**src/rtl/uart_pkg.sv**
```systemverilog
// Shared UART definitions: baud select type, per-rate clock-per-tick factors and the tx FSM states.
// The PARITY state exists only when UART_TX_PARITY_EN is defined.
package uart_pkg;

    localparam int unsigned CLK_FREQ_DEFAULT = 100_000_000;
    localparam int unsigned OS_TICKS         = 16;

    typedef logic [1:0] baud_sel_t;

    localparam baud_sel_t BAUD_9600   = 2'd0;
    localparam baud_sel_t BAUD_19200  = 2'd1;
    localparam baud_sel_t BAUD_57600  = 2'd2;
    localparam baud_sel_t BAUD_115200 = 2'd3;

    // Clock cycles per oversample tick, truncated.
    function automatic logic [10:0] calc_factor(input int unsigned clk_freq,
                                                input int unsigned baud,
                                                input int unsigned os);
        return 11'(clk_freq / (baud * os));
    endfunction

    localparam logic [10:0] FF_9600   = calc_factor(CLK_FREQ_DEFAULT, 32'd9600,   OS_TICKS);
    localparam logic [10:0] FF_19200  = calc_factor(CLK_FREQ_DEFAULT, 32'd19200,  OS_TICKS);
    localparam logic [10:0] FF_57600  = calc_factor(CLK_FREQ_DEFAULT, 32'd57600,  OS_TICKS);
    localparam logic [10:0] FF_115200 = calc_factor(CLK_FREQ_DEFAULT, 32'd115200, OS_TICKS);

    function automatic logic even_parity(input logic [7:0] data);
        return ^data;
    endfunction

`ifdef UART_TX_PARITY_EN
    typedef enum logic [2:0] {
        ST_IDLE   = 3'd0,
        ST_START  = 3'd1,
        ST_DATA   = 3'd2,
        ST_STOP   = 3'd3,
        ST_PARITY = 3'd4
    } tx_state_t;
`else
    typedef enum logic [2:0] {
        ST_IDLE  = 3'd0,
        ST_START = 3'd1,
        ST_DATA  = 3'd2,
        ST_STOP  = 3'd3
    } tx_state_t;
`endif

endpackage

```
**src/rtl/uart_baud_tick.sv**
```systemverilog
// Oversample tick generator: counts 0..period-1 and flags the wrap cycle.
// pre_tick flags the cycle just before the tick so callers can register tick-aligned outputs.
module uart_baud_tick (
    input  logic        clk,
    input  logic        rst_n,
    input  logic        clear,
    input  logic [10:0] period,
    output logic        tick,
    output logic        pre_tick
);

    logic [10:0] cnt_r;
    logic        wrap_s;

    assign wrap_s   = (cnt_r >= (period - 11'd1));
    assign tick     = wrap_s;
    assign pre_tick = (cnt_r == (period - 11'd2));

    // Free-running tick counter, restarted when a new frame is accepted.
    always_ff @(posedge clk or negedge rst_n) begin
        if (!rst_n) begin
            cnt_r <= 11'd0;
        end else if (clear) begin
            cnt_r <= 11'd0;
        end else if (wrap_s) begin
            cnt_r <= 11'd0;
        end else begin
            cnt_r <= cnt_r + 11'd1;
        end
    end

endmodule

```
**src/rtl/uart_tx.sv**
```systemverilog
// UART transmitter: one byte per valid/ready handshake, 8N1 by default, 8E1 when
// UART_TX_PARITY_EN is defined. Bit time is 16 ticks of the selected baud factor.
module uart_tx
    import uart_pkg::*;
#(
    parameter int unsigned CLK_FREQ   = 100_000_000,
    parameter int unsigned OVERSAMPLE = 16
) (
    input  logic        clk,
    input  logic        rst_n,
    input  logic [1:0]  brate_selection,
    input  logic [7:0]  tx_data,
    input  logic        tx_valid,
    output logic        tx_ready,
    output logic        tx_done,
    output logic        tx_output,
    output logic [10:0] freq_factor
);

    localparam logic [10:0] FACTOR_0 = calc_factor(CLK_FREQ, 32'd9600,   OVERSAMPLE);
    localparam logic [10:0] FACTOR_1 = calc_factor(CLK_FREQ, 32'd19200,  OVERSAMPLE);
    localparam logic [10:0] FACTOR_2 = calc_factor(CLK_FREQ, 32'd57600,  OVERSAMPLE);
    localparam logic [10:0] FACTOR_3 = calc_factor(CLK_FREQ, 32'd115200, OVERSAMPLE);
    localparam logic [3:0]  TPB_LAST = 4'(OVERSAMPLE - 1);

    function automatic logic [10:0] factor_for(input baud_sel_t sel);
        case (sel)
            BAUD_9600:   return FACTOR_0;
            BAUD_19200:  return FACTOR_1;
            BAUD_57600:  return FACTOR_2;
            BAUD_115200: return FACTOR_3;
            default:     return FACTOR_0;
        endcase
    endfunction

    tx_state_t   state_r, state_next_s;
    logic [7:0]  shift_r, shift_next_s;
    logic [2:0]  bit_idx_r, bit_idx_next_s;
    logic [3:0]  tpb_r, tpb_next_s;
    baud_sel_t   rate_r, rate_next_s;
    logic [10:0] freq_factor_r;
    logic        tx_output_r, tx_output_s;
    logic        tx_ready_r, tx_ready_s;
    logic        tx_done_r, tx_done_s;
    logic        accept_s;
    logic        bit_end_s;
    logic        tick_s;
    logic        pre_tick_s;
    logic        parity_r, parity_next_s;

    uart_baud_tick u_baud_tick (
        .clk      (clk),
        .rst_n    (rst_n),
        .clear    (accept_s),
        .period   (freq_factor_r),
        .tick     (tick_s),
        .pre_tick (pre_tick_s)
    );

    // Next-state, datapath and next-output decode; outputs are derived from the next state
    // so the registered line changes on the same edge as the state.
    always_comb begin
        state_next_s   = state_r;
        shift_next_s   = shift_r;
        bit_idx_next_s = bit_idx_r;
        rate_next_s    = rate_r;
        parity_next_s  = parity_r;
        accept_s       = 1'b0;
        tx_done_s      = 1'b0;
        tx_output_s    = 1'b1;
        bit_end_s      = tick_s && (tpb_r == TPB_LAST);
        if (tick_s) begin
            tpb_next_s = tpb_r + 4'd1;
        end else begin
            tpb_next_s = tpb_r;
        end

        case (state_r)
            ST_IDLE: begin
                tpb_next_s = 4'd0;
                if (tx_valid && tx_ready_r) begin
                    accept_s       = 1'b1;
                    state_next_s   = ST_START;
                    shift_next_s   = tx_data;
                    rate_next_s    = brate_selection;
                    bit_idx_next_s = 3'd0;
                    parity_next_s  = even_parity(tx_data);
                end else begin
                    state_next_s = ST_IDLE;
                end
            end
            ST_START: begin
                if (bit_end_s) begin
                    state_next_s = ST_DATA;
                end else begin
                    state_next_s = ST_START;
                end
            end
            ST_DATA: begin
                if (bit_end_s && (bit_idx_r == 3'd7)) begin
`ifdef UART_TX_PARITY_EN
                    state_next_s = ST_PARITY;
`else
                    state_next_s = ST_STOP;
`endif
                end else if (bit_end_s) begin
                    shift_next_s   = {1'b0, shift_r[7:1]};
                    bit_idx_next_s = bit_idx_r + 3'd1;
                end else begin
                    state_next_s = ST_DATA;
                end
            end
`ifdef UART_TX_PARITY_EN
            ST_PARITY: begin
                if (bit_end_s) begin
                    state_next_s = ST_STOP;
                end else begin
                    state_next_s = ST_PARITY;
                end
            end
`endif
            ST_STOP: begin
                // tx_done is registered, so raise it one cycle ahead to land on the last stop cycle.
                if (bit_end_s) begin
                    state_next_s = ST_IDLE;
                end else if (pre_tick_s && (tpb_r == TPB_LAST)) begin
                    tx_done_s = 1'b1;
                end else begin
                    tx_done_s = 1'b0;
                end
            end
            default: begin
                state_next_s = ST_IDLE;
            end
        endcase

        case (state_next_s)
            ST_IDLE:   tx_output_s = 1'b1;
            ST_START:  tx_output_s = 1'b0;
            ST_DATA:   tx_output_s = shift_next_s[0];
`ifdef UART_TX_PARITY_EN
            ST_PARITY: tx_output_s = parity_next_s;
`endif
            ST_STOP:   tx_output_s = 1'b1;
            default:   tx_output_s = 1'b1;
        endcase

        tx_ready_s = (state_next_s == ST_IDLE);
    end

    // State, datapath and registered outputs.
    always_ff @(posedge clk or negedge rst_n) begin
        if (!rst_n) begin
            state_r       <= ST_IDLE;
            shift_r       <= 8'd0;
            bit_idx_r     <= 3'd0;
            tpb_r         <= 4'd0;
            rate_r        <= BAUD_9600;
            freq_factor_r <= FACTOR_0;
            tx_output_r   <= 1'b1;
            tx_ready_r    <= 1'b1;
            tx_done_r     <= 1'b0;
        end else begin
            state_r       <= state_next_s;
            shift_r       <= shift_next_s;
            bit_idx_r     <= bit_idx_next_s;
            tpb_r         <= tpb_next_s;
            rate_r        <= rate_next_s;
            freq_factor_r <= factor_for(rate_next_s);
            tx_output_r   <= tx_output_s;
            tx_ready_r    <= tx_ready_s;
            tx_done_r     <= tx_done_s;
        end
    end

`ifdef UART_TX_PARITY_EN
    // Parity of the accepted byte, held for the whole frame.
    always_ff @(posedge clk or negedge rst_n) begin
        if (!rst_n) begin
            parity_r <= 1'b0;
        end else begin
            parity_r <= parity_next_s;
        end
    end
`else
    assign parity_r = 1'b0;
`endif

    assign tx_output   = tx_output_r;
    assign tx_ready    = tx_ready_r;
    assign tx_done     = tx_done_r;
    assign freq_factor = freq_factor_r;

endmodule
```
**config.mk**
```make
export PLATFORM = ihp-sg13g2
export DESIGN_NAME = uart_tx
export DESIGN_NICKNAME = d
export VERILOG_FILES = /design/src/rtl/uart_pkg.sv /design/src/rtl/uart_baud_tick.sv /design/src/rtl/uart_tx.sv
export SDC_FILE = /design/constraint.sdc
export NUM_CORES = 1
export LEC_CHECK = 0
export ABC_AREA = 1
export BUFFER_PORTS_ARGS = -buffer_cell sg13g2_buf_2
export CORE_ASPECT_RATIO = 1.5
export CORE_MARGIN = 20
export CORE_UTILIZATION = 30
export DETAILED_ROUTE_END_ITERATION = 16
export GPL_TIMING_DRIVEN = 1
export SLEW_MARGIN = 20
export SYNTH_ARGS = -nofsm -noshare
export SYNTH_HDL_FRONTEND = slang
export SYNTH_SLANG_ARGS = --single-unit
export TNS_END_PERCENT = 1
```
**constraint.sdc**
```tcl
create_clock -name clk -period 2.2 [get_ports clk]
set_clock_uncertainty 0.15 [all_clocks]
set_input_delay 0.66 -clock clk [delete_from_list [all_inputs] [get_ports clk]]
set_output_delay 0.66 -clock clk [all_outputs]
set_load 0.1 [all_outputs]
```
==> run_results.csv, run 1 <==
group,metric,value,unit
run_status,status,"finished, final reports clean",
die,start_util,0.309,
cts,ctsHtreeMaxLevel,3,
power,leakage,564,nW
power,power_frac_seq,0.644,
timing,whs,0.146,ns
die,die_h,183,um
route,vias_per_cell,5.59,
worst_setup_path,cp_max_fo,7,
place,io_buffers,25,
worst_setup_path,end_kind,"register",
die,die_w,136,um
worst_hold_path,hold_class,"register to register",
synth,synth.distinct_cells,25,
synth,synth_nets,309,
global_route,grt_pass1_vias,1901,
place,gp_congestion,0.488,
worst_setup_path,r2r_setup_slack,0.20,ns
timing,slew_headroom,0.905,
cells_and_area,diodes,0,
die,coreArea,13300,um2
route,drc,0,
cts,cts-root-buf,"buf_8",
cells_and_area,fin_cells,341,
timing,tns,0,ns
cts,ctsHoldBuffers,0,
synth,ys_top_cells_by_area,"dfrbpq_1, nor2_1, inv_1, nand2_1, xnor2_1",
cells_and_area,drive_gt1_frac,0.147,
power,p_int,1.29,mW
timing,hold_viol,0,
cts,cts_sinks,41,
cells_and_area,fin_area,4600,um2
timing,period_minus_slack,2.00,ns
timing,drv_fanout,0,
worst_setup_path,required,2.09,ns
cells_and_area,layout_commonest_cell,"inv_1",
power,switching_share,0.146,
worst_setup_path,critPathKind,"register to register",
die,die_area,24900,um2
cts,clk_pin_slew_worst_paths,0.03,ns
synth,yosysWarningCount,1,
power,powerDensity,329,nW/um2
cts,clk_path_buf_depth,2,
timing,setup_viol,0,
cts,post_cts_resized,0,
worst_setup_path,crit_path_start_kind,"register",
die,tapCellCount,0,
timing,worst_pin_slew,0.237,ns
die,num_rows,37,
synth,synthesis.instances,296,
timing,maxSlewViolCount,0,
synth,yosys.area.top_type_share,0.488,
synth,syn_area,4110,um2
timing,finalCritPeriodShare,0.909,
power,combPwrFrac,0.015,
cts,cts_tree,"done",
synth,synth_seq_cells,41,
cts,cts_inserted_buffers,9,
global_route,grt_pass1_wl,11500,um
timing,rsz0062_at_grt,"false",
die,io_pins,27,
worst_setup_path,cp.arrival,1.89,ns
cells_and_area,area_delta_synth_final,12.0,%
place,placed_area,4350,um2
place,dp_cells,325,
timing,max_freq,0.500,GHz
route,first_pass_iters,4,
cts,post-cts-setup-buffer-count,0,
route,drt-total-wl,7060,um
route,vias,1907,
cells_and_area,nNetsFinal,349,
global_route,grt_usage,0.0423,
global_route,grt_max_degree,9,
power,p_switching,0.222,mW
place,hpwl,5610,um
route,wire_per_inst,20.7,um
global_route,overflow,0,
route,drt_iter0_markers,87,
cells_and_area,fillers,864,
cts,clk_latency,0.17,ns
route,drtAntennaViolNets,0,
job,cap_viol_max_count,0,
power,peakVddDrop,2440,uV
synth,yosysSeqAreaShare,0.488,
synth,synth_area_leader_cell,"dfrbpq_1",
synth,syn_avg_cell_area,13.9,um2
cells_and_area,most-common-layout-cells,"inv_1, nor2_1, dfrbpq_1",
power,power_frac_clock,0.341,
global_route,antenna_found_initial,0,
-- sequential cells by signal, summed over array words and instances, names as in the netlist --
| name | count |
|---|---|
| tx_done | 1 |
| bit_idx_r | 3 |
| shift_r | 8 |
| state_r | 2 |
| rate_r | 2 |
| tx_ready | 1 |
| u_baud_tick.cnt_r | 11 |
| tpb_r | 4 |
| freq_factor | 8 |
| tx_output | 1 |
-- path summary, 6_finish.rpt --
path | start | endpoint | cells after the start
max | freq_factor[0] | shift_r[4] | 15
min | tpb_r[1] | tpb_r[1] | 2
max reg2reg | freq_factor[0] | shift_r[4] | 15
min reg2reg | tpb_r[1] | tpb_r[1] | 2
max in group asynchronous | rst_n | shift_r[7] | 3
min in group asynchronous | rst_n | u_baud_tick.cnt_r[10] | 1
-- worst max-delay path, cell delays in order (launching register included) --
cell and delay [ns]:
dfrbpq_1 0.24, nand3_1 0.17, nor2_2 0.15, nand2_2 0.09, nor2_2 0.08, nand3_1 0.15, nand2_2 0.08, nor2_2 0.04
nor2_2 0.05, nand2_2 0.05, nand2_2 0.04, nand2_2 0.10, nand3_1 0.11, nand2_2 0.09, buf_1 0.15, o21ai_1 0.11
-- metrics by stage --
step,util,worst slack (ns),total power [mW]
4_1_cts,0.346,0.191,1.53
6_report,0.346,0.200,1.51
3_3_place_gp,0.328,0.292,1.01
3_5_place_dp,0.328,0.215,1.01
5_1_grt,0.346,0.0262,1.56
2_1_floorplan,-,0.249,0.988
-- final cells by class --
class,count,area [um2],share of cell area
tie,1,7.26,0.00158
sequential,41,2010,0.436
clock buffer,9,212,0.0461
inverter,56,312,0.0678
timing repair buffer,35,301,0.0654
multi-input combinational,192,1730,0.375
clock inverter,7,38.1,0.00827
-- synthesized netlist by cell type --
master    instances
nor2_2            4
xnor2_1          15
nor2b_1           3
nand3_1          11
and2_1            1
buf_8             1
inv_1            54
nor2_1           50
nand2_2           8
o21ai_1          16
nand2b_1          4
and3_1            2
a21oi_1           9
tielo             1
inv_2             1
nand3b_1          1
nand4_1           4
nor4_1            1
inv_4             1
a22oi_1           9
nand2_1          39
nor3_1           14
buf_1             5
dfrbpq_1         41
a21oi_2           1
-- cell families after synthesis --
family | Yosys count | share of synthesized area
other | 1 | 0.00176
flip-flops | 41 | 0.488
AND/OR/NAND/NOR | 142 | 0.284
AO/OA/AOI/OAI | 35 | 0.0824
XOR/XNOR | 15 | 0.0529
buffers and inverters | 62 | 0.0904
-- routing by layer --
| layer | vias to the layer above | wire length [um] | GRT usage |
|---|---|---|---|
| Metal5 | - | 0 | 0 |
| Metal4 | 0 | 206 | 0.00131 |
| Metal3 | 27 | 2750 | 0.0600 |
| Metal2 | 837 | 4100 | 0.114 |
| Metal1 | 1043 | - | - |
-- power by group through the flow --
stage / clock [mW] / sequential (mW) / combinational, mW
floorplan: 0 / 0.984 / 0.00383
finish: 0.517 / 0.975 / 0.0225
global placement: 0 / 0.983 / 0.0228
global route: 0.561 / 0.974 / 0.0247
detailed placement: 0 / 0.983 / 0.0230
CTS: 0.530 / 0.975 / 0.0231
Note: power is estimated with default switching activity, not from simulation.
==> run 2: changes to the inputs <==
BUFFER_PORTS_ARGS = default   (was -buffer_cell sg13g2_buf_2)
DONT_BUFFER_PORTS = 1   (was default)
==> run_results.csv, run 2 (same netlist as run 1, synthesis figures left out) <==
group,metric,value,unit
timing,worst_pin_slew,0.463,ns
worst_hold_path,min_path_cells,2,
route,drt_iter0_markers,87,
cells_and_area,most-common-layout-cells,"inv_1, nor2_1, dfrbpq_1",
worst_hold_path,min-delay-start,"tpb_r[1]",
die,die_h,183,um
power,switching_share,0.140,
cts,post-cts-setup-buffer-count,0,
global_route,grt_max_degree,42,
route,drc,0,
power,peakVddDrop,2340,uV
route,vias_per_cell,5.53,
place,hpwl,5250,um
worst_setup_path,cp.buffers_inverters,1,
power,leakage,568,nW
worst_setup_path,r2r_cells,15,
job,cap_viol_max_count,0,
worst_setup_path,r2r_end,"shift_r[6]",
global_route,grt_pass1_vias,1804,
route,first_pass_iters,4,
power,combPwrFrac,0.002,
global_route,overflow,0,
cells_and_area,largest_reg_flops,11,
worst_setup_path,cp_num_cells,15,
cells_and_area,diodes,0,
die,io_pins,27,
power,powerDensity,340,nW/um2
route,wire_per_inst,21.2,um
global_route,grt_pass1_wl,11000,um
worst_setup_path,crit_slowest_cell,"dfrbpq_1",
global_route,grt_usage,0.0413,
cells_and_area,layout_commonest_cell,"inv_1",
cts,cts_sinks,41,
timing,drv_fanout,0,
worst_setup_path,rr_startpoint,"freq_factor[1]",
timing,maxSlewViolCount,0,
worst_setup_path,critPathKind,"register to register",
power,power_frac_clock,0.345,
place,gp_congestion,0.485,
cells_and_area,area_delta_synth_final,6.97,%
timing,setup_viol,0,
cts,post_cts_resized,0,
cts,clk_latency,0.17,ns
timing,period_minus_slack,1.98,ns
route,drtAntennaViolNets,0,
die,start_util,0.309,
place,io_buffers,0,
run_status,status,"finished, final reports clean",
worst_setup_path,slowest_delay,0.23,ns
worst_setup_path,r2r_setup_slack,0.22,ns
cts,cts-root-buf,"buf_8",
die,tapCellCount,0,
timing,hold_viol,0,
route,vias,1765,
timing,tns,0,ns
worst_setup_path,crit_chain,"nand3_1, nor2_2, nand2_2, nor2_2, nand3_1, nand2_2, nor2_2, nor2_2, nand2_2, nand2_2, nand2_2, nand3_1, nand2_2, buf_1, o21ai_1",
power,power_frac_seq,0.652,
worst_setup_path,crit_path_start_kind,"register",
cts,cts_tree,"done",
timing,slew_headroom,0.815,
cells_and_area,utilization,0.331,
die,coreArea,13300,um2
worst_setup_path,required,2.09,ns
power,p_int,1.29,mW
worst_hold_path,hold_class,"register to register",
timing,finalCritPeriodShare,0.901,
cts,cts_inserted_buffers,9,
cells_and_area,nNetsFinal,327,
worst_setup_path,cp_max_fo,7,
cts,ctsHtreeMaxLevel,3,
global_route,antenna_found_initial,0,
power,p_switching,0.210,mW
route,drt-total-wl,6770,um
die,die_w,136,um
timing,rsz0062_at_grt,"false",
cts,clk_path_buf_depth,2,
worst_setup_path,critPathMostFrequentCell,"nand2_2",
worst_hold_path,whs_endpoint,"tpb_r[1]",
cts,ctsHoldBuffers,0,
worst_setup_path,cp.arrival,1.87,ns
die,num_rows,37,
die,die_area,24900,um2
timing,max_freq,0.504,GHz
cells_and_area,drive_gt1_frac,0.0784,
cells_and_area,top_register,"u_baud_tick.cnt_r",
worst_setup_path,cp_top_family,"simple AND/OR/NAND/NOR gates",
worst_setup_path,end_kind,"register",
cts,clk_pin_slew_worst_paths,0.03,ns
## run 2: worst max-delay path by stage
stage,end,startpoint
floorplan,bit_idx_r[0],freq_factor[2]
global placement,shift_r[3],freq_factor[1]
detailed placement,shift_r[3],freq_factor[1]
CTS,shift_r[1],freq_factor[1]
global route,shift_r[6],freq_factor[1]
finish,shift_r[6],freq_factor[1]
## run 2: area by class of cell
class | instances | area (um2)
inverter | 56 | 312
multi-input combinational | 192 | 1730
fill | 899 | 8890
sequential | 41 | 2010
timing repair buffer | 13 | 96.2
tie | 1 | 7.26
clock buffer | 9 | 212
clock inverter | 7 | 38.1
## run 2: through the flow
step	cells	total power [mW]	area, um2	setup slack [ns]	hold slack [ns]
2_1_floorplan	296	0.988	4110	0.249	0.114
3_3_place_gp	303	0.987	4150	0.299	0.135
3_5_place_dp	303	0.987	4150	0.213	0.126
4_1_cts	319	1.51	4400	0.218	0.134
5_1_grt	319	1.54	4400	0.0134	0.144
6_report	319	1.50	4400	0.217	0.134
## run 2: worst register-to-register path, delay by kind of cell (launching register included)
family                 cells  stage delay, ns
AO/OA/AOI/OAI              1            0.10
buffers and inverters      1            0.15
flip-flops                 1            0.23
AND/OR/NAND/NOR           13            1.24
## run 2: routing by layer
metal   track usage  routed length (um)
Metal2        0.113                3990
Metal3       0.0581                2610
Metal4            0                 173
Metal5            0                   0
## run 2: power by group through the flow
| stage | Sequential (mW) | Clock (mW) | Combinational [mW] |
|---|---|---|---|
| global route | 0.974 | 0.560 | 0.00375 |
| floorplan | 0.984 | 0 | 0.00383 |
| global placement | 0.984 | 0 | 0.00356 |
| finish | 0.975 | 0.517 | 0.00361 |
| CTS | 0.975 | 0.530 | 0.00353 |
| detailed placement | 0.984 | 0 | 0.00353 |
